==> config.mk <==
export PLATFORM = asap7
export DESIGN_NAME = add_pipe_flat
export DESIGN_NICKNAME = d
export VERILOG_FILES = /design/src/rtl/add_pipe_pkg.sv /design/src/rtl/add_pipe_if.sv /design/src/rtl/add_pipe_seg.sv /design/src/rtl/add_pipe.sv /design/src/flat_wrapper.sv
export SDC_FILE = /design/constraint.sdc
export NUM_CORES = 1
export LEC_CHECK = 0
export ABC_CLOCK_PERIOD_IN_PS = 540
export BUFFER_PORTS_ARGS = -buffer_cell BUFx2_ASAP7_75t_R
export CORE_UTILIZATION = 50
export CORNER = BC
export CTS_BUF_LIST = BUFx2_ASAP7_75t_R BUFx4_ASAP7_75t_R BUFx8_ASAP7_75t_R
export CTS_CLUSTER_DIAMETER = 50
export DETAILED_ROUTE_END_ITERATION = 8
export GPL_TIMING_DRIVEN = 0
export PLACE_DENSITY = 0.71
export RECOVER_POWER = 50
export SKIP_CTS_REPAIR_TIMING = 1
export SKIP_LAST_GASP = 1
export SLEW_MARGIN = 20
export SYNTH_ARGS = -nofsm -noshare
export SYNTH_HDL_FRONTEND = slang
export SYNTH_SLANG_ARGS = --single-unit
==> constraint.sdc <==
# times in ps, capacitances in fF
create_clock -name clk -period 540 [get_ports clk]
set_clock_uncertainty 15 [all_clocks]
set_input_delay 135 -clock clk [delete_from_list [all_inputs] [get_ports clk]]
set_output_delay 135 -clock clk [all_outputs]
set_load 5 [all_outputs]
==> src/rtl/add_pipe_pkg.sv <==
// Shared widths and helpers for the add_pipe slice.
// Defining ADD_PIPE_CMP_EN adds the registered slt/sltu compare outputs.
package add_pipe_pkg;

    localparam int XLEN         = 64;
    localparam int DEF_DATA_LEN = XLEN;
    localparam int DEF_SEG_LEN  = 16;
    localparam int DEF_TAG_LEN  = 4;

    // DATA_LEN must be a whole multiple of SEG_LEN.
    function automatic int seg_count(input int data_len, input int seg_len);
        return data_len / seg_len;
    endfunction

endpackage

==> src/rtl/add_pipe_if.sv <==
// Request/result bus of add_pipe; master is the producer/consumer, slave is the adder.
interface add_pipe_if
    import add_pipe_pkg::*;
#(
    parameter int DATA_LEN = DEF_DATA_LEN,
    parameter int TAG_LEN  = DEF_TAG_LEN
) ();

    // A transfer happens on a rising edge where valid && ready; valid never waits on ready,
    // and payload must stay stable while valid && ~ready.
    logic                in_valid;
    logic                in_ready;
    logic [DATA_LEN-1:0] op_a;
    logic [DATA_LEN-1:0] op_b;
    logic                sub;
    logic [TAG_LEN-1:0]  in_tag;

    logic                out_valid;
    logic                out_ready;
    logic [DATA_LEN-1:0] sum;
    logic                cout;
    logic                overflow;
    logic [TAG_LEN-1:0]  out_tag;
    logic                slt;
    logic                sltu;

    modport master (
        output in_valid, op_a, op_b, sub, in_tag, out_ready,
        input  in_ready, out_valid, sum, cout, overflow, out_tag, slt, sltu
    );

    modport slave (
        input  in_valid, op_a, op_b, sub, in_tag, out_ready,
        output in_ready, out_valid, sum, cout, overflow, out_tag, slt, sltu
    );

endinterface

==> src/rtl/add_pipe_seg.sv <==
// One SEG_LEN-bit slice of the carry chain: combinational add with carry in and out.
module add_pipe_seg
    import add_pipe_pkg::*;
#(
    parameter int SEG_LEN = DEF_SEG_LEN
) (
    input  logic [SEG_LEN-1:0] a_i,
    input  logic [SEG_LEN-1:0] b_i,
    input  logic               c_i,
    output logic [SEG_LEN-1:0] s_o,
    output logic               c_o
);

    assign {c_o, s_o} = {1'b0, a_i} + {1'b0, b_i} + {{SEG_LEN{1'b0}}, c_i};

endmodule

==> src/rtl/add_pipe.sv <==
// Pipelined add/sub: one SEG_LEN carry segment resolved per stage, valid/ready on both sides.
// Optional slt/sltu outputs are built when ADD_PIPE_CMP_EN is defined.
module add_pipe
    import add_pipe_pkg::*;
#(
    parameter int DATA_LEN = DEF_DATA_LEN,
    parameter int SEG_LEN  = DEF_SEG_LEN,
    parameter int TAG_LEN  = DEF_TAG_LEN
) (
    input logic       clk,
    input logic       rst,
    input logic       flush,
    add_pipe_if.slave bus
);

    localparam int NUM_SEG = seg_count(DATA_LEN, SEG_LEN);
    localparam int LAST    = NUM_SEG - 1;

    logic                st_valid [NUM_SEG];
    logic [DATA_LEN-1:0] st_word  [NUM_SEG];
    logic [DATA_LEN-1:0] st_b     [NUM_SEG];
    logic                st_carry [NUM_SEG];
    logic                st_sub   [NUM_SEG];
    logic [TAG_LEN-1:0]  st_tag   [NUM_SEG];
    logic                adv      [NUM_SEG];
    logic                load     [NUM_SEG];
    logic                in_ready;
    logic [DATA_LEN-1:0] b_eff;
    logic                ovf_q;

    // Ready ripples back from the consumer so bubbles collapse under backpressure.
    always_comb begin
        for (int k = 0; k < NUM_SEG; k++) begin
            adv[k]  = 1'b0;
            load[k] = 1'b0;
        end
        adv[LAST] = st_valid[LAST] & bus.out_ready;
        for (int k = LAST - 1; k >= 0; k--) begin
            adv[k] = st_valid[k] & (~st_valid[k+1] | adv[k+1]);
        end
        for (int k = 0; k < NUM_SEG; k++) begin
            load[k] = ~st_valid[k] | adv[k];
        end
    end

    assign in_ready     = ~flush & load[0];
    assign bus.in_ready = in_ready;
    assign b_eff        = bus.op_b ^ {DATA_LEN{bus.sub}};

    for (genvar k = 0; k < NUM_SEG; k++) begin : g_stage
        logic [DATA_LEN-1:0] word_in, b_in, word_d, b_d;
        logic                cin, sub_in, vld_in;
        logic [TAG_LEN-1:0]  tag_in;
        logic [SEG_LEN-1:0]  seg_s;
        logic                seg_c;
        logic                vld_q, carry_q, sub_q;
        logic [DATA_LEN-1:0] word_q, b_q;
        logic [TAG_LEN-1:0]  tag_q;

        if (k == 0) begin : g_head
            assign word_in = bus.op_a;
            assign b_in    = b_eff;
            assign cin     = bus.sub;
            assign sub_in  = bus.sub;
            assign tag_in  = bus.in_tag;
            assign vld_in  = bus.in_valid;
        end else begin : g_body
            assign word_in = st_word[k-1];
            assign b_in    = st_b[k-1];
            assign cin     = st_carry[k-1];
            assign sub_in  = st_sub[k-1];
            assign tag_in  = st_tag[k-1];
            assign vld_in  = st_valid[k-1];
        end

        add_pipe_seg #(.SEG_LEN(SEG_LEN)) u_seg (
            .a_i (word_in[SEG_LEN-1:0]),
            .b_i (b_in[SEG_LEN-1:0]),
            .c_i (cin),
            .s_o (seg_s),
            .c_o (seg_c)
        );

        // word_q shifts right each stage: consumed A segments leave the bottom while
        // sum segments enter the top, so the last stage holds exactly the full sum.
        assign word_d = (word_in >> SEG_LEN) | (DATA_LEN'(seg_s) << (DATA_LEN - SEG_LEN));
        assign b_d    = b_in >> SEG_LEN;

        always_ff @(posedge clk or posedge rst) begin
            if (rst) begin
                vld_q <= 1'b0;
            end else if (flush) begin
                vld_q <= 1'b0;
            end else if (load[k]) begin
                vld_q <= vld_in;
            end
        end

        if (k == LAST) begin : g_tail
            logic ovf_d;

            assign ovf_d = (word_in[SEG_LEN-1] == b_in[SEG_LEN-1]) &&
                           (seg_s[SEG_LEN-1] != word_in[SEG_LEN-1]);

            always_ff @(posedge clk or posedge rst) begin
                if (rst) begin
                    word_q  <= '0;
                    b_q     <= '0;
                    carry_q <= 1'b0;
                    sub_q   <= 1'b0;
                    tag_q   <= '0;
                    ovf_q   <= 1'b0;
                end else if (load[k]) begin
                    word_q  <= word_d;
                    b_q     <= b_d;
                    carry_q <= seg_c;
                    sub_q   <= sub_in;
                    tag_q   <= tag_in;
                    ovf_q   <= ovf_d;
                end
            end

`ifdef ADD_PIPE_CMP_EN
            logic slt_q, sltu_q;

            always_ff @(posedge clk or posedge rst) begin
                if (rst) begin
                    slt_q  <= 1'b0;
                    sltu_q <= 1'b0;
                end else if (load[k]) begin
                    slt_q  <= sub_in & (seg_s[SEG_LEN-1] ^ ovf_d);
                    sltu_q <= sub_in & ~seg_c;
                end
            end

            assign bus.slt  = slt_q;
            assign bus.sltu = sltu_q;
`else
            assign bus.slt  = 1'b0;
            assign bus.sltu = 1'b0;
`endif
        end else begin : g_mid
            always_ff @(posedge clk) begin
                if (load[k]) begin
                    word_q  <= word_d;
                    b_q     <= b_d;
                    carry_q <= seg_c;
                    sub_q   <= sub_in;
                    tag_q   <= tag_in;
                end
            end
        end

        assign st_valid[k] = vld_q;
        assign st_word[k]  = word_q;
        assign st_b[k]     = b_q;
        assign st_carry[k] = carry_q;
        assign st_sub[k]   = sub_q;
        assign st_tag[k]   = tag_q;
    end

    assign bus.out_valid = st_valid[LAST];
    assign bus.sum       = st_word[LAST];
    assign bus.cout      = st_carry[LAST];
    assign bus.overflow  = ovf_q;
    assign bus.out_tag   = st_tag[LAST];

endmodule
==> src/flat_wrapper.sv <==
// flat-port wrapper written by rule: the top's interface ports become plain ports
module add_pipe_flat import add_pipe_pkg::*;
#(
    parameter int DATA_LEN = DEF_DATA_LEN,
    parameter int SEG_LEN  = DEF_SEG_LEN,
    parameter int TAG_LEN  = DEF_TAG_LEN
)
  (clk, rst, flush, bus_in_valid, bus_op_a, bus_op_b, bus_sub, bus_in_tag, bus_out_ready, bus_in_ready, bus_out_valid, bus_sum, bus_cout, bus_overflow, bus_out_tag, bus_slt, bus_sltu);
  add_pipe_if #(.DATA_LEN(DATA_LEN), .TAG_LEN(TAG_LEN)) bus_i ();
  input logic clk;
  input logic rst;
  input logic flush;
  input wire logic [$bits(bus_i.in_valid)-1:0] bus_in_valid;
  input wire logic [$bits(bus_i.op_a)-1:0] bus_op_a;
  input wire logic [$bits(bus_i.op_b)-1:0] bus_op_b;
  input wire logic [$bits(bus_i.sub)-1:0] bus_sub;
  input wire logic [$bits(bus_i.in_tag)-1:0] bus_in_tag;
  input wire logic [$bits(bus_i.out_ready)-1:0] bus_out_ready;
  output wire logic [$bits(bus_i.in_ready)-1:0] bus_in_ready;
  output wire logic [$bits(bus_i.out_valid)-1:0] bus_out_valid;
  output wire logic [$bits(bus_i.sum)-1:0] bus_sum;
  output wire logic [$bits(bus_i.cout)-1:0] bus_cout;
  output wire logic [$bits(bus_i.overflow)-1:0] bus_overflow;
  output wire logic [$bits(bus_i.out_tag)-1:0] bus_out_tag;
  output wire logic [$bits(bus_i.slt)-1:0] bus_slt;
  output wire logic [$bits(bus_i.sltu)-1:0] bus_sltu;
  assign bus_i.in_valid = bus_in_valid;
  assign bus_i.op_a = bus_op_a;
  assign bus_i.op_b = bus_op_b;
  assign bus_i.sub = bus_sub;
  assign bus_i.in_tag = bus_in_tag;
  assign bus_i.out_ready = bus_out_ready;
  assign bus_in_ready = bus_i.in_ready;
  assign bus_out_valid = bus_i.out_valid;
  assign bus_sum = bus_i.sum;
  assign bus_cout = bus_i.cout;
  assign bus_overflow = bus_i.overflow;
  assign bus_out_tag = bus_i.out_tag;
  assign bus_slt = bus_i.slt;
  assign bus_sltu = bus_i.sltu;
  add_pipe #(.DATA_LEN(DATA_LEN), .SEG_LEN(SEG_LEN), .TAG_LEN(TAG_LEN)) u_core (.clk(clk), .rst(rst), .flush(flush), .bus(bus_i));
endmodule
==> asap7_excerpts/config.mk <==
# Some lines of asap7/config.mk
# The design's config.mk overrides what is set with ?=.
export DONT_USE_CELLS          = *x1p*_ASAP7* *xp*_ASAP7*
export DONT_USE_CELLS          += SDF* ICG*
export IO_PLACER_H             ?= M4
export IO_PLACER_V             ?= M5
export PLACE_DENSITY ?= 0.60
export MIN_ROUTING_LAYER       ?= M2
export MIN_CLK_ROUTING_LAYER   ?= M4
export MAX_ROUTING_LAYER       ?= M7
==> asap7_excerpts/tech.lef <==
# Some lines of asap7/lef/asap7_tech_1x_201209.lef
LAYER M2
  TYPE ROUTING ;
  DIRECTION HORIZONTAL ;
  WIDTH 0.018 ;
  PITCH 0.045 0.036 ;
END M2
LAYER M3
  TYPE ROUTING ;
  DIRECTION VERTICAL ;
  PITCH 0.036 ;
  WIDTH 0.018 ;
END M3
LAYER M4
  TYPE ROUTING ;
  DIRECTION HORIZONTAL ;
  PITCH 0.048 ;
  WIDTH 0.024 ;
END M4
LAYER M5
  TYPE ROUTING ;
  DIRECTION VERTICAL ;
  PITCH 0.048 ;
  WIDTH 0.024 ;
END M5
LAYER M6
  TYPE ROUTING ;
  DIRECTION HORIZONTAL ;
  PITCH 0.064 ;
  WIDTH 0.032 ;
END M6
LAYER M7
  TYPE ROUTING ;
  DIRECTION VERTICAL ;
  PITCH 0.064 ;
  WIDTH 0.032 ;
  TYPE ROUTING ;
  DIRECTION VERTICAL ;
END M7
# Some lines of asap7/lef/asap7sc7p5t_28_R_1x_220121a.lef
SITE asap7sc7p5t
  CLASS CORE ;
  SIZE 0.054 BY 0.270 ;
END asap7sc7p5t
==> asap7_excerpts/setRC.tcl <==
# Some lines of asap7/setRC.tcl
# kohm/um and fF/um, for estimates until the routed wires are extracted.
set_layer_rc -layer M2 -resistance 4.62311E-02 -capacitance 1.84542E-01
set_layer_rc -layer M3 -resistance 3.63251E-02 -capacitance 1.53955E-01
set_layer_rc -layer M4 -resistance 2.03083E-02 -capacitance 1.89434E-01
set_layer_rc -layer M5 -resistance 1.93005E-02 -capacitance 1.71593E-01
set_layer_rc -layer M6 -resistance 1.18619E-02 -capacitance 1.76146E-01
set_layer_rc -layer M7 -resistance 1.25311E-02 -capacitance 1.47030E-01
set_wire_rc -signal -resistance 3.23151E-02 -capacitance 1.73323E-01
set_wire_rc -clock -resistance 5.13971E-02 -capacitance 1.44549E-01
==> asap7_excerpts/cells.lib <==
/* Parts of the Liberty data used for synthesis and timing (excerpt, values as in the source).
   Cells: for some kinds of gate, the type with the most total area after synthesis (run 1). It also
   covers part of the worst setup path after layout (run 1). Delay tables are given for some arcs of
   that path. All files have the units and conditions of the first. Other cells, attributes and
   tables are omitted. */
/* asap7/lib/NLDM/asap7sc7p5t_AO_RVT_FF_nldm_211120.lib.gz */
library (asap7sc7p5t_AO_RVT_FF_nldm_211120) {
  delay_model : table_lookup;
  capacitive_load_unit (1,ff);
  leakage_power_unit : "1pW";
  time_unit : "1ps";
  voltage_unit : "1V";
  nom_temperature : 0;
  nom_voltage : 0.77;
  operating_conditions (PVT_0P77V_0C) {
    process : 1;
    temperature : 0;
    voltage : 0.77;
  }
  cell (AOI21x1_ASAP7_75t_R) {
    area : 0.11664;
    leakage_power () {
      value : 80.7926;
    }
    pin (Y) {
      direction : output;
      function : "(!A1 * !B) + (!A2 * !B)";
    }
    pin (A1) {
      direction : input;
      capacitance : 1.23979;
      rise_capacitance : 1.22328;
      fall_capacitance : 1.23979;
    }
    pin (A2) {
      direction : input;
      capacitance : 1.08977;
      rise_capacitance : 1.08884;
      fall_capacitance : 1.08977;
    }
    pin (B) {
      direction : input;
      capacitance : 1.24162;
      rise_capacitance : 1.24162;
      fall_capacitance : 1.23913;
    }
  }
}
/* asap7/lib/NLDM/asap7sc7p5t_INVBUF_RVT_FF_nldm_220122.lib.gz */
library (asap7sc7p5t_INVBUF_RVT_FF_nldm_211120) {
  lu_table_template (delay_template_7x7_x1) {
    variable_1 : input_net_transition;
    variable_2 : total_output_net_capacitance;
  }
  cell (BUFx6f_ASAP7_75t_R) {
    area : 0.1458;
    pin (Y) {
      direction : output;
      function : "A";
      timing () {
        related_pin : "A";
        timing_sense : positive_unate;
        timing_type : combinational;
        cell_fall (delay_template_7x7_x1) {
          index_1 ("5, 10, 20, 40, 80, 160, 320");
          index_2 ("2.88, 5.76, 11.52, 23.04, 46.08, 92.16, 184.32");
          values ( \
            "11.6621, 13.293, 16.0337, 20.8956, 30.1405, 48.369, 84.7359", \
            "13.3651, 14.9841, 17.745, 22.5971, 31.841, 50.0699, 86.4332", \
            "16.4406, 18.0847, 20.795, 25.6444, 34.9128, 53.1437, 89.5148", \
            "20.8547, 22.59, 25.426, 30.38, 39.6808, 57.9089, 94.2168", \
            "27.0463, 28.9333, 31.9833, 37.1106, 46.4456, 64.7215, 101.006", \
            "35.7222, 37.8226, 41.1084, 46.4533, 55.8543, 74.0139, 110.301", \
            "48.2373, 50.5824, 54.2681, 60.1279, 69.7688, 87.9994, 124.265" \
          );
        }
      }
    }
    pin (A) {
      direction : input;
      capacitance : 1.33316;
      rise_capacitance : 1.33316;
      fall_capacitance : 1.32962;
    }
  }
}
/* asap7/lib/NLDM/asap7sc7p5t_SIMPLE_RVT_FF_nldm_211120.lib.gz */
library (asap7sc7p5t_SIMPLE_RVT_FF_nldm_250407) {
  lu_table_template (delay_template_7x7) {
    variable_1 : input_net_transition;
    variable_2 : total_output_net_capacitance;
  }
  cell (AND2x2_ASAP7_75t_R) {
    area : 0.08748;
    cell_leakage_power : 91.3895;
    leakage_power () {
      value : 91.3895;
    }
    pin (Y) {
      direction : output;
      function : "(A * B)";
      timing () {
        related_pin : "B";
        timing_sense : positive_unate;
        timing_type : combinational;
        cell_fall (delay_template_7x7) {
          index_1 ("5, 10, 20, 40, 80, 160, 320");
          index_2 ("1.44, 2.88, 5.76, 11.52, 23.04, 46.08, 92.16");
          values ( \
            "13.9294, 16.1726, 19.993, 26.9498, 40.448, 67.2566, 120.767", \
            "15.5715, 17.8149, 21.6388, 28.6146, 42.1023, 68.8939, 122.448", \
            "18.7696, 20.9977, 24.8384, 31.8057, 45.2973, 72.1149, 125.675", \
            "23.5796, 25.9486, 29.8863, 36.932, 50.426, 77.243, 130.764", \
            "30.38, 32.9329, 37.0757, 44.2087, 57.7727, 84.57, 138.107", \
            "40.1348, 43.0062, 47.404, 54.7516, 68.3536, 95.1079, 148.678", \
            "54.5025, 57.6843, 62.6229, 70.5026, 84.3015, 110.899, 164.382" \
          );
        }
      }
    }
    pin (A) {
      direction : input;
      capacitance : 0.565527;
      rise_capacitance : 0.565527;
      fall_capacitance : 0.554236;
    }
    pin (B) {
      direction : input;
      capacitance : 0.577011;
      rise_capacitance : 0.576139;
      fall_capacitance : 0.577011;
    }
  }
  cell (OR2x2_ASAP7_75t_R) {
    area : 0.08748;
    pin (Y) {
      direction : output;
      function : "(A) + (B)";
      timing () {
        related_pin : "B";
        timing_sense : positive_unate;
        timing_type : combinational;
        cell_fall (delay_template_7x7) {
          index_1 ("5, 10, 20, 40, 80, 160, 320");
          index_2 ("1.44, 2.88, 5.76, 11.52, 23.04, 46.08, 92.16");
          values ( \
            "16.225, 18.6723, 22.7741, 29.9902, 43.6245, 70.4818, 124.008", \
            "17.7157, 20.1673, 24.2669, 31.485, 45.1278, 71.9987, 125.53", \
            "20.7449, 23.1828, 27.2918, 34.5244, 48.1613, 75.0262, 128.562", \
            "25.3558, 27.8826, 32.067, 39.4018, 53.0628, 79.912, 133.431", \
            "31.7211, 34.3749, 38.662, 46.0449, 59.873, 86.7579, 140.292", \
            "40.5492, 43.4688, 47.965, 55.4839, 69.2089, 96.2105, 149.902", \
            "53.1257, 56.3535, 61.3534, 69.1992, 83.0302, 109.82, 163.451" \
          );
        }
      }
    }
    pin (A) {
      direction : input;
      capacitance : 0.574119;
      rise_capacitance : 0.561511;
      fall_capacitance : 0.574119;
    }
    pin (B) {
      direction : input;
      capacitance : 0.572042;
      rise_capacitance : 0.572042;
      fall_capacitance : 0.571471;
    }
  }
  cell (XOR2x2_ASAP7_75t_R) {
    area : 0.16038;
    cell_leakage_power : 157.72;
    leakage_power () {
      value : 157.72;
    }
    pin (Y) {
      direction : output;
      function : "(A * !B) + (!A * B)";
    }
    pin (A) {
      direction : input;
      capacitance : 0.995826;
      rise_capacitance : 0.918719;
      fall_capacitance : 0.995826;
    }
    pin (B) {
      direction : input;
      capacitance : 1.08174;
      rise_capacitance : 1.08174;
      fall_capacitance : 1.0752;
    }
  }
}
/* asap7/lib/NLDM/asap7sc7p5t_SEQ_RVT_FF_nldm_220123.lib */
library (asap7sc7p5t_SEQ_RVT_FF_nldm_220123) {
  cell (DFFHQNx1_ASAP7_75t_R) {
    area : 0.2916;
    leakage_power () {
      value : 150.698;
    }
    pin (QN) {
      direction : output;
      function : "IQN";
    }
    pin (CLK) {
      direction : input;
      capacitance : 0.52201;
      rise_capacitance : 0.517449;
      fall_capacitance : 0.52201;
    }
    pin (D) {
      direction : input;
      capacitance : 0.62135;
      rise_capacitance : 0.62135;
      fall_capacitance : 0.619256;
    }
    ff (IQN,IQNN) {
      clocked_on : "CLK";
      next_state : "!D";
    }
  }
}
# After elaboration in Yosys (flattened, before gate mapping)
# Cells that the tools add are included.
# W data, S select, Z words.
# word_totals
output_inout_bits	74
elab_cells	62
inputBits	138
register_bits	377
# classes
reduce_logical	5
n_mux	8
bitwise	19
n_addsub	8
n_eq_ne	2
# ops
cell	n
$or A48 B64 Y64	4
$add A16 B16 Y17	4
$add A17 B1 Y17	4
$xor A64 B64 Y64	1
$mux W1	8
$reduce_bool A2 Y1	4
$and A1 B1 Y1	5
$not A1 Y1	5
$or A1 B1 Y1	4
$eq A1 B1 Y1	1
$logic_and A1 B1 Y1	1
$ne A1 B1 Y1	1

# Longest topological paths before layout
# Gate-level depths: netlist (run 1).
# depth
ltp_word	10
mapped_depth	14
mapped_depth_nobuf	12

# Hierarchy
# A second synthesis (run 1) with hierarchy kept.
# hier_totals
cells_unflattened	1979
area_unflattened_um2	273.113
# by_module_without_submodules
module	seq_area_each_um2	area_each_um2	n_inst	cells_each
add_pipe	116.407	214.705	1	1467
add_pipe_seg at u_core.g_stage[2].u_seg ...	0.000	15.280	2	139
add_pipe_seg at u_core.g_stage[0].u_seg ...	0.000	13.924	2	117

# Worst setup path before layout (run 1)
# No wires, ideal clock.
# synth_timing
path_kind	input port to flip-flop
start	input bus_sub
end	register u_core.g_stage[0].carry_q
slack_ps	82.9
required_ps	510.9
path_stages	14
path_buffers	5
arrival_time_ps	428.0
setup_time_ps	14.1
cell_sequence	BUFx4f > BUFx3 > BUFx3 > BUFx2 > BUFx2 > XOR2x2 > FAx1 > AND2x2 > MAJx2 > OR3x1 > AO21x1 > AO21x1 > AO22x1 > AOI22x1
# synth_between
elab_chain_cells	3
# synth_rtl
item	line	rtl
from (decl)	flat_wrapper.sv:16	input wire logic [$bits(bus_i.sub)-1:0] bus_sub;
$xor A64 B64 Y64	add_pipe.sv:48	assign b_eff = bus.op_b ^ {DATA_LEN{bus.sub}};
$add A16 B16 Y17	add_pipe_seg.sv:14	assign {c_o, s_o} = {1'b0, a_i} + {1'b0, b_i} + {{SEG_LEN{1'b0}}, c_i};
$add A17 B1 Y17 *	add_pipe_seg.sv:14	
to (signal assigned)	add_pipe.sv:147	carry_q <= seg_c;
to (decl)	add_pipe.sv:56	logic vld_q, carry_q, sub_q;
# Every way passes the cells marked *; elsewhere a longest branch is shown, timed or not.
# A chain may end at the register's enable or synchronous reset.

# Worst setup path in the final report (run 1)
# layout_timing
start	input bus_out_ready
end	output bus_in_ready
# layout_between
elab_chain_cells	9
# layout_rtl
item	line	rtl
from (decl)	flat_wrapper.sv:18	input wire logic [$bits(bus_i.out_ready)-1:0] bus_out_ready;
$and A1 B1 Y1	add_pipe.sv:37	adv[LAST] = st_valid[LAST] & bus.out_ready;
$or A1 B1 Y1	add_pipe.sv:39	adv[k] = st_valid[k] & (~st_valid[k+1] | adv[k+1]);
$and A1 B1 Y1	add_pipe.sv:39	
$or A1 B1 Y1	add_pipe.sv:39	
$and A1 B1 Y1	add_pipe.sv:39	
$or A1 B1 Y1	add_pipe.sv:39	
$and A1 B1 Y1	add_pipe.sv:39	
$or A1 B1 Y1	add_pipe.sv:42	load[k] = ~st_valid[k] | adv[k];
$and A1 B1 Y1	add_pipe.sv:46	assign in_ready = ~flush & load[0];
to (decl)	flat_wrapper.sv:19	output wire logic [$bits(bus_i.in_ready)-1:0] bus_in_ready;
# No other way between the ends.

# The excerpt's cells in the synthesized netlist (run 1)
# synth_cells_by_type
cell_type	n	area_um2
DFFHQNx1	303	88.355
AOI21x1	157	18.312
AND2x2	190	16.621
XOR2x2	99	15.878
OR2x2	37	3.237
BUFx6f	5	0.729
other types (37)	1084	124.542
all cells	1875	267.674

# Worst setup path after layout (run 1), arc by arc
# Extracted parasitics: loads include the wires, and delays are computed at the effective capacitance, not at the whole load.
# layout_launch
path_kind	input port to output port
port_arrival_ps	135.0
# layout_arcs
cell_type	pins	edges	input_wire_delay_ps	in_slew_ps	output_load_fF	cell_delay_ps	t_out_ps
BUFx2	A to Y	fall to fall	0.0	0.1	3.37	14.2	149.3
OR2x2	B to Y	fall to fall	1.0	12.8	0.59	17.1	167.3
BUFx2	A to Y	fall to fall	0.0	6.3	10.01	23.9	191.3
OR3x1	C to Y	fall to fall	0.8	30.3	0.60	23.2	215.3
BUFx2	A to Y	fall to fall	0.0	8.3	9.24	24.0	239.3
OR2x2	B to Y	fall to fall	0.7	27.8	1.34	22.4	262.4
BUFx6f	A to Y	fall to fall	0.0	8.3	12.25	16.2	278.6
BUFx6f	A to Y	fall to fall	2.1	16.2	14.96	19.9	300.7
BUFx3	A to Y	fall to fall	2.7	19.5	8.25	22.9	326.3
AND2x2	B to Y	fall to fall	0.4	17.9	0.78	17.0	343.7
BUFx2	A to Y	fall to fall	0.1	5.7	5.18	18.6	362.4
# layout_capture
arrival_time_ps	362.9
required_ps	390.0
slack_ps	27.1

==> results of run 1 <==
cell usage in the layout, fill, tap and decap left out, types with 3 or more instances in the layout:
cell type / synthesis / final
AO21x1: 156 / 156
NOR2x1: 148 / 148
OA21x2: 110 / 110
AND3x1: 22 / 22
BUFx6f: 5 / 5
MAJx2: 57 / 57
AND2x2: 190 / 190
AOI22x1: 3 / 3
AO21x2: 29 / 29
TIEHIx1: 1 / 74
DFFASRHQNx1: 74 / 74
OAI21x1: 7 / 7
XOR2x2: 99 / 99
OA211x2: 13 / 13
XNOR2x1: 5 / 5
AO22x1: 3 / 3
XNOR2x2: 73 / 73
BUFx8: 0 / 49
AO32x1: 4 / 4
OR3x1: 10 / 10
NAND2x1: 115 / 115
AOI21x1: 157 / 157
BUFx2: 78 / 301
FAx1: 7 / 7
INVx2: 0 / 5
DFFHQNx1: 303 / 303
AO221x1: 12 / 12
BUFx4f: 4 / 4
INVx3: 1 / 7
BUFx3: 19 / 17
INVx1: 115 / 116
OR2x2: 37 / 37
sequential cells by signal, summed over array words and instances (netlist names):
name and flops:
u_core.bus.overflow 1, u_core.bus.out_tag 4, u_core.g_stage.vld_q 3, u_core.g_stage.word_q 192, u_core.g_stage.tag_q 12, u_core.g_stage.b_q 96, u_core.bus.sum 64, u_core.bus.cout 1
u_core.bus.out_valid 1, u_core.g_stage.carry_q 3
synth_stat cells, drive strengths merged (57+ instances only):
| cell | n |
|---|---|
| XNOR2 | 78 |
| DFFHQN | 303 |
| AO21 | 185 |
| DFFASRHQN | 74 |
| NAND2 | 115 |
| OA21 | 110 |
| AND2 | 190 |
| MAJ | 57 |
| XOR2 | 99 |
| NOR2 | 148 |
| INV | 116 |
| AOI21 | 157 |
| BUF | 106 |
how the worst max path moves through the flow:
| stage | from | endpoint | slack [ps] | depth (start not counted) |
|---|---|---|---|---|
| after floorplan | bus_sub | u_core.g_stage[0].carry_q | 83 | 14 |
| after global placement | bus_out_ready | bus_in_ready | 37 | 11 |
| after detailed placement | bus_out_ready | bus_in_ready | 37 | 11 |
| after CTS | bus_out_ready | bus_in_ready | 37 | 11 |
| after global routing | bus_out_ready | bus_in_ready | 19 | 11 |
| final | bus_out_ready | bus_in_ready | 27 | 11 |
cells by family after synthesis:
| logic type | Yosys count | share of synthesized area |
|---|---|---|
| other | 2 | 0.0003268 |
| AND/OR/NAND/NOR | 528 | 0.1735 |
| adder cells (fa/ha/maj) | 64 | 0.03328 |
| buffers and inverters | 222 | 0.05098 |
| AO/OA/AOI/OAI | 505 | 0.2007 |
| XOR/XNOR | 177 | 0.1063 |
| flip-flops | 377 | 0.4349 |
through the flow:
step                      power [uW]  area (sq um)  hold slack, ps    util  instances
after global routing            3229         301.4           17.70  0.5695       2402
after global placement          2335         290.7           20.43  0.5494       2323
final                           3140         301.4           17.84  0.5695       2402
after floorplan                 2178         270.9           19.31       -       1949
after detailed placement        2345         291.4           20.65  0.5507       2325
after CTS                       3158         301.9           17.83  0.5705       2402
where the power goes:
group	switching (uW)	internal [uW]
sequential	138	1300
clock	376	453
combinational	400	469
total	914	2230
layout make-up:
class	instances	area share
Tap cell	170	0.01645
Timing Repair Buffer	206	0.04983
Tie cell	76	0.01103
Multi-Input combinational cell	1274	0.4563
Clock buffer	64	0.03207
Inverter	116	0.01693
Sequential cell	377	0.3862
Buffer	106	0.02825
Clock inverter	13	0.002854
critical path, delay by kind of cell:
kind                   cells  cell delay, ps
buffers and inverters      7             140
AND/OR/NAND/NOR            4              80
routing by layer:
| layer | share of wire | track usage | routed length, um | vias to the layer above |
|---|---|---|---|---|
| M7 | 0 | 0 | 0 | - |
| M6 | 0 | 0 | 0 | 0 |
| M5 | 0.038 | 0.02635 | 193 | 0 |
| M4 | 0.065 | 0.02523 | 329 | 182 |
| M3 | 0.50 | 0.2018 | 2518 | 612 |
| M2 | 0.40 | 0.2118 | 2020 | 8913 |
| M1 | - | - | - | 6656 |
==> flow_summary.json, run 1 <==
{
  "grt_start_max_net_pins": 35,
  "netlist_instances": 1875,
  "r2r-start": "u_core.g_stage[1].carry_q",
  "fin_nets": 2346,
  "pre_cts_slack_ps": 36.82,
  "seq_area_sq_um": 116.4,
  "cp_common_cell": "BUFx2",
  "synth_flop_cell": "DFFHQNx1",
  "cts_max_level": 2,
  "dr_total_vias": 16363,
  "tightest_slew_ps": 128.7,
  "grtUsageTotal": 0.09573,
  "insertedDiodeCount": 0,
  "die_y_um": 25.14,
  "r2r_cells": 12,
  "drive_gt1_frac": 0.4498,
  "fin_crit_sh": 0.9497,
  "totalWireLength_um": 5061,
  "cts_tree": "done",
  "clock_path_buffers": 3,
  "synth-seq-area-share": 0.4349,
  "worstPathRequired_ps": 390,
  "num_io_pins": 212,
  "yosysWarnings": 1,
  "status": "completed",
  "arrival_ps": 363,
  "cp_max_fo": 10,
  "r2r-end": "u_core.g_stage[2].carry_q",
  "nFillCells": 2853,
  "fin_ws_ps": 27.14,
  "finalHoldViolations": 0,
  "multiInputGateArea_sq_um": 137.5,
  "post_drt_via_cell_ratio": 6.812,
  "cp-end-kind": "output pin",
  "synthDistinctLibCells": 43,
  "slew_headroom": 0.5977,
  "dieWidth_um": 25.14,
  "synth.area.top_cells": "DFFHQNx1 33%, DFFASRHQNx1 10%, AOI21x1 6.8%",
  "tns_ps": 0,
  "synth_seq_cells": 377,
  "rrSetupSlack_ps": 233,
  "netlist.area_leader.share": 0.3301,
  "clkTransAtPathRegs_ps": 13,
  "dieArea_sq_um": 631.9,
  "first_pass_iters": 4,
  "drv_slew": 0,
  "synthToLayoutAreaGrowth_pct": 12.59,
  "cp-start-kind": "primary input",
  "leakage_uw": 0.1842,
  "hold_class": "reg -> reg",
  "holdPathEnd": "u_core.g_stage[1].b_q[29]",
  "num_rows": 85,
  "cts_made_buffers": 44,
  "whs_path_depth": 1,
  "min-delay-start": "u_core.g_stage[0].b_q[45]",
  "grt_pass1_vias": 15553,
  "root_buffer": "BUFx8",
  "crit_slowest_cell": "BUFx2",
  "synth.avg_cell_area_sq_um": 0.1428,
  "cp_cell_sequence": "BUFx2, OR2x2, BUFx2, OR3x1, BUFx2, OR2x2, BUFx6f, BUFx6f, BUFx3, AND2x2, BUFx2",
  "numPortBuffers": 204,
  "core_area_sq_um": 529.2,
  "netlist_area_sq_um": 267.7,
  "ys_async_sr_fraction": 0.1963,
  "slowest_delay_ps": 24,
  "grt_remaining_overflow": 0,
  "start_util": 0.5058,
  "timing_worst_setup_path_type": "in -> out",
  "finalSetupViolCount": 0,
  "gp_congestion": 0.5391,
  "post-route-min-period_ps": 512.9,
  "drt-initial-drc-count": 254,
  "rsz0062_at_grt": "no",
  "drc": 0,
  "insertion_delay_ps": 65,
  "grt_pass1_wl_um": 7859,
  "peakVddDrop_v": 0.002401,
  "synth_top_cell_by_area": "DFFHQNx1",
  "cap_violations": 0,
  "max_clock_freq_mhz": 1950,
  "hpwl_um": 4024,
  "ant_nets": 0,
  "post_drt_wl_per_cell_um": 2.107,
  "power_density_nw_per_um2": 10420,
  "cts_sinks": 377
}
Power figures use the tool's default switching activity.
==> inputs of run 2 (changes only) <==
--- a/config.mk
+++ b/config.mk
@@ -5,6 +5,7 @@
 export SDC_FILE = /design/constraint.sdc
 export NUM_CORES = 1
 export LEC_CHECK = 0
+export ABC_AREA = 1
 export ABC_CLOCK_PERIOD_IN_PS = 540
 export BUFFER_PORTS_ARGS = -buffer_cell BUFx2_ASAP7_75t_R
 export CORE_UTILIZATION = 50
==> run 2 against run 1 <==
- sequential share of layout area barely moved
- sequential power barely moved
- worst hold slack improved by 3.5 ps
- critical endpoint unchanged
- largest cell class unchanged
==> flow_summary.json, run 2 <==
{
  "finalHoldViolations": 0,
  "cts_made_buffers": 44,
  "dr_wl_m3_um": 2652,
  "grt_remaining_overflow": 0,
  "grt_pass1_wl_um": 8271,
  "grt_start_max_net_pins": 32,
  "finalInstanceArea_sq_um": 301.6,
  "power_density_nw_per_um2": 10530,
  "netlist_area_sq_um": 267.3,
  "place_inst": 2471,
  "hpwl_um": 4285,
  "grt_pass1_vias": 16254,
  "arrival_ps": 362,
  "status": "completed",
  "core_area_sq_um": 529.2,
  "cts_sinks": 377,
  "slew_headroom": 0.5979,
  "first_pass_iters": 4,
  "post-route-min-period_ps": 511.9,
  "leakage_uw": 0.1737,
  "num_rows": 85,
  "dieArea_sq_um": 631.2,
  "totalWireLength_um": 5360,
  "timing_worst_setup_path_type": "in -> out",
  "dieWidth_um": 25.12,
  "numPortBuffers": 208,
  "cts_tree": "done",
  "clkTransAtPathRegs_ps": 11,
  "synthToLayoutAreaGrowth_pct": 12.83,
  "slowest_delay_ps": 35,
  "ant_nets": 0,
  "utilization": 0.5700,
  "root_buffer": "BUFx8",
  "start_util": 0.5052,
  "cts_max_level": 2,
  "netlist_instances": 2017,
  "num_io_pins": 212,
  "drt-initial-drc-count": 294,
  "die_y_um": 25.12,
  "clkPwrFrac": 0.268,
  "top_register": "u_core.g_stage.word_q",
  "placed_area_sq_um": 291.4,
  "peakVddDrop_v": 0.002650,
  "p_seq_frac": 0.449,
  "fin_crit_sh": 0.9479,
  "cp_max_fo": 10,
  "grtUsageTotal": 0.1018,
  "drive_gt1_frac": 0.2847,
  "finalSetupViolCount": 0,
  "drc": 0,
  "clock_path_buffers": 3,
  "p_comb_frac": 0.283,
  "p_int_uw": 2231,
  "pre_cts_slack_ps": 42.68,
  "cp-start-kind": "primary input",
  "cp-end-kind": "output pin",
  "gp_congestion": 0.5584,
  "rsz0062_at_grt": "no",
  "sw_frac_of_total": 0.2977,
  "synth-seq-area-share": 0.4354,
  "synth_flop_cell": "DFFHQNx1",
  "max_clock_freq_mhz": 1954,
  "yosys-top-cells-count": "356 x AO21x1, 338 x NOR2x1, 303 x DFFHQNx1",
  "dr_total_vias": 17086,
  "synth_seq_cells": 377,
  "synth.area.top_cells": "DFFHQNx1 33%, AO21x1 12%, NOR2x1 11%",
  "cp_cell_sequence": "BUFx2, NOR2x1, AND3x1, BUFx2, AND2x2, BUFx2, BUFx2, NOR2x1, BUFx2",
  "post_drt_via_cell_ratio": 6.706,
  "yosysWarnings": 1,
  "dr_wl_m4_um": 416,
  "fin_ws_ps": 28.12,
  "insertedDiodeCount": 0,
  "netlist.area_leader.share": 0.3305,
  "post_drt_wl_per_cell_um": 2.104,
  "cap_violations": 0,
  "synth_most_common_cell": "AO21x1",
  "tightest_slew_ps": 128.7,
  "ys_async_sr_fraction": 0.1963,
  "drv_slew": 0,
  "synth.avg_cell_area_sq_um": 0.1325,
  "wl_m2_um": 2107,
  "crit_slowest_cell": "BUFx2",
  "synthDistinctLibCells": 35,
  "hold_class": "reg -> reg",
  "switching_power_uw": 945.9,
  "insertion_delay_ps": 64,
  "fin_nets": 2492,
  "layout.cells.non_filler": 2548,
  "worstPathRequired_ps": 390,
  "final_common_cell": "AO21x1",
  "largest_reg_flops": 192,
  "synth_top_cell_by_area": "DFFHQNx1",
  "tns_ps": 0,
  "cp_common_cell": "BUFx2",
  "layout_common_cells": "356 x AO21x1, 338 x NOR2x1, 316 x BUFx2"
}
## run 2: cell types whose count changed in the layout (fill, tap and decap cells not counted), sizes merged, moves of 41 or more
cell	delta
OA21	-48
OAI21	+56
AO21	+171
INV	+117
AND2	-136
MAJ	-41
NOR2	+193
AOI21	-110
## run 2: logic make-up after synthesis
family,count (synthesis),synth area share
AOI/OAI and AO/OA,540,0.1944
xor gates and xnor gates,166,0.1003
adders and majority gates,23,0.01320
buffers and inverters,333,0.06572
DFF,377,0.4354
other,2,0.0003272
and+or+nand+nor,576,0.1907
## run 2: worst paths after layout
check,startpoint,endpoint,slack (ps),cells past startpoint
worst min-delay path,u_core.g_stage[1].word_q[58],u_core.g_stage[1].word_q[58],21,1
worst max-delay path,bus_out_ready,bus_in_ready,28,9
worst min register to register,u_core.g_stage[1].word_q[58],u_core.g_stage[1].word_q[58],21,1
min in group asynchronous,rst,u_core.bus.sum[60],83,2
worst max register to register,u_core.g_stage[1].vld_q,u_core.g_stage[0].carry_q,246,8
max in group asynchronous,rst,u_core.bus.sum[31],328,3
## run 2: through the flow
| stage | power (uW) | hold slack (ps) |
|---|---|---|
| 2_1_floorplan | 2192 | 18.98 |
| 5_1_grt | 3268 | 22.14 |
| 4_1_cts | 3193 | 21.45 |
| 3_3_place_gp | 2349 | 20.19 |
| 3_5_place_dp | 2358 | 20.55 |
| 6_report | 3177 | 21.34 |
## run 2: layout make-up
| type | instances | area (sq um) |
|---|---|---|
| Timing Repair Buffer | 210 | 15.31 |
| Clock inverter | 5 | 0.2770 |
| Multi-Input combinational cell | 1305 | 133.2 |
| Inverter | 241 | 10.57 |
| Tap cell | 170 | 4.957 |
| Sequential cell | 377 | 116.4 |
| Fill cell | 2883 | 227.5 |
| Buffer | 92 | 6.969 |
| Tie cell | 76 | 3.324 |
| Clock buffer | 72 | 10.61 |
## run 2: routing by layer
| metal | global-route usage | vias to the layer above | share of wire |
|---|---|---|---|
| M1 | - | 6929 | - |
| M2 | 0.2268 | 9271 | 0.39 |
| M3 | 0.2143 | 698 | 0.49 |
| M4 | 0.02941 | 188 | 0.078 |
| M5 | 0.02452 | 0 | 0.034 |
| M6 | 0 | 0 | 0 |
| M7 | 0 | - | 0 |
## run 2: critical path: cells and delay by family
kind          cells  cell delay [ps]
simple gates      4               87
buf+inv           5              127
## run 2: power groups by stage
stage	Clock, uW	Sequential [uW]	Combinational [uW]
after floorplan	0	1440	749
after global placement	0	1450	896
after detailed placement	0	1450	905
after CTS	858	1430	908
after global routing	891	1440	942
final	852	1430	899
==> inputs of run 3 (changes only) <==
--- a/config.mk
+++ b/config.mk
@@ -14,8 +14,10 @@
 export CTS_CLUSTER_DIAMETER = 50
 export DETAILED_ROUTE_END_ITERATION = 8
 export GPL_TIMING_DRIVEN = 0
+export HOLD_SLACK_MARGIN = 2.0
 export PLACE_DENSITY = 0.71
 export RECOVER_POWER = 50
+export SETUP_SLACK_MARGIN = 40.0
 export SKIP_CTS_REPAIR_TIMING = 1
 export SKIP_LAST_GASP = 1
 export SLEW_MARGIN = 20
==> run 3 against run 2 <==
- cell area is essentially flat
- clock power is essentially flat
- via count is essentially flat
- sequential share of layout area is essentially flat
==> flow_summary.json, run 3 (same netlist as run 2, synthesis figures left out) <==
{
  "timing_worst_setup_path_type": "in -> out",
  "root_buffer": "BUFx8",
  "arrival_ps": 346,
  "num_io_pins": 212,
  "utilization": 0.5701,
  "top_register": "u_core.g_stage.word_q",
  "cts_made_buffers": 44,
  "fin_crit_sh": 0.9194,
  "nFillCells": 2883,
  "drive_gt1_frac": 0.2847,
  "r2r-end": "u_core.g_stage[0].carry_q",
  "cp-start-kind": "primary input",
  "clock_path_buffers": 3,
  "seq_area_sq_um": 116.4,
  "rrSetupSlack_ps": 246,
  "wl_m2_um": 2107,
  "start_util": 0.5052,
  "fin_nets": 2492,
  "insertion_delay_ps": 64,
  "rsz0062_at_grt": "no",
  "hold_class": "reg -> reg",
  "hpwl_um": 4285,
  "cp_max_fo": 10,
  "layout_common_cells": "356 x AO21x1, 338 x NOR2x1, 314 x BUFx2",
  "dr_total_vias": 17087,
  "drv_slew": 0,
  "grt_remaining_overflow": 0,
  "tightest_slew_ps": 128.7,
  "r2r_cells": 8,
  "grt_pass1_wl_um": 8271,
  "ant_nets": 0,
  "total_power_uw": 3177,
  "finalInstanceArea_sq_um": 301.7,
  "r2r-start": "u_core.g_stage[1].vld_q",
  "grt_start_max_net_pins": 32,
  "num_rows": 85,
  "numPortBuffers": 208,
  "largest_reg_flops": 192,
  "post-route-min-period_ps": 496.5,
  "clkTransAtPathRegs_ps": 11,
  "drc": 0,
  "max_clock_freq_mhz": 2014,
  "gp_congestion": 0.5584,
  "grtUsageTotal": 0.1018,
  "dr_wl_m3_um": 2652,
  "worstPathRequired_ps": 390,
  "leakage_uw": 0.1738,
  "drt-initial-drc-count": 294,
  "tns_ps": 0,
  "cts_max_level": 2,
  "core_area_sq_um": 529.2,
  "final_common_cell": "AO21x1",
  "status": "completed",
  "dieWidth_um": 25.12,
  "cts_tree": "done",
  "dieArea_sq_um": 631.2,
  "dr_wl_m4_um": 416,
  "placed_area_sq_um": 291.4,
  "finalHoldViolations": 0,
  "slew_headroom": 0.5979,
  "power_density_nw_per_um2": 10530,
  "post_drt_wl_per_cell_um": 2.104,
  "totalWireLength_um": 5360,
  "cap_violations": 0,
  "first_pass_iters": 4,
  "startpoint": "bus_out_ready",
  "grt_pass1_vias": 16254,
  "cp-end-kind": "output pin",
  "finalSetupViolCount": 0,
  "post_drt_via_cell_ratio": 6.706,
  "crit_end": "bus_in_ready",
  "insertedDiodeCount": 0,
  "cts_sinks": 377,
  "synthToLayoutAreaGrowth_pct": 12.84,
  "die_y_um": 25.12,
  "peakVddDrop_v": 0.002650,
  "multiInputGateArea_sq_um": 133.2
}
==> run 3: worst min path at each step <==
stage,start,cells after the start,endpoint,slack [ps]
after CTS,u_core.g_stage[1].word_q[58],1,u_core.g_stage[1].word_q[58],21
after global routing,u_core.g_stage[1].word_q[58],1,u_core.g_stage[1].word_q[58],22
after detailed placement,u_core.g_stage[1].word_q[58],1,u_core.g_stage[1].word_q[58],21
final,u_core.g_stage[1].word_q[58],1,u_core.g_stage[1].word_q[58],21
after global placement,u_core.g_stage[1].word_q[58],1,u_core.g_stage[1].word_q[58],20
after floorplan,u_core.g_stage[1].word_q[58],1,u_core.g_stage[1].word_q[58],19
==> run 3: worst max-delay path, stage by stage <==
cell and delay (ps):
BUFx2 15, NOR2x1 24, AND3x1 24, BUFx2 23, AND2x2 28, BUFx3 27, BUFx3 28, NOR2x1 10
BUFx2 20
==> run 3: where the power goes <==
part	switching [uW]	total, uW	internal (uW)	leakage (uW)
Combinational	461	899	438	0.110
Sequential	119	1430	1310	0.0544
Clock	366	852	486	0.00900
Total	946	3180	2230	0.174
==> run 3: area by class of cell <==
cell class                 instances  area share
timing repair buffer             210     0.05075
inverter                         241     0.03504
buffer                            92     0.02320
tap                              170     0.01643
clock inverter                     5   0.0009183
multi-input combinational       1305      0.4416
sequential                       377      0.3859
clock buffer                      72     0.03518
tie                               76     0.01102
==> run 3: stage by stage <==
step	hold slack (ps)	setup slack (ps)	cells
after floorplan	18.98	105.7	2091
after global placement	20.19	45.45	2469
after detailed placement	20.55	42.68	2471
after CTS	21.45	42.48	2548
after global routing	22.14	34.14	2548
final	21.34	43.52	2548
==> run 3: per-layer routing <==
metal / track usage / part of all wire / vias to the layer above
M3: 0.2143 / 0.49 / 694
M5: 0.02452 / 0.034 / 0
M6: 0 / 0 / 0
M2: 0.2268 / 0.39 / 9276
M7: 0 / 0 / -
M4: 0.02941 / 0.078 / 188
M1: - / - / 6929
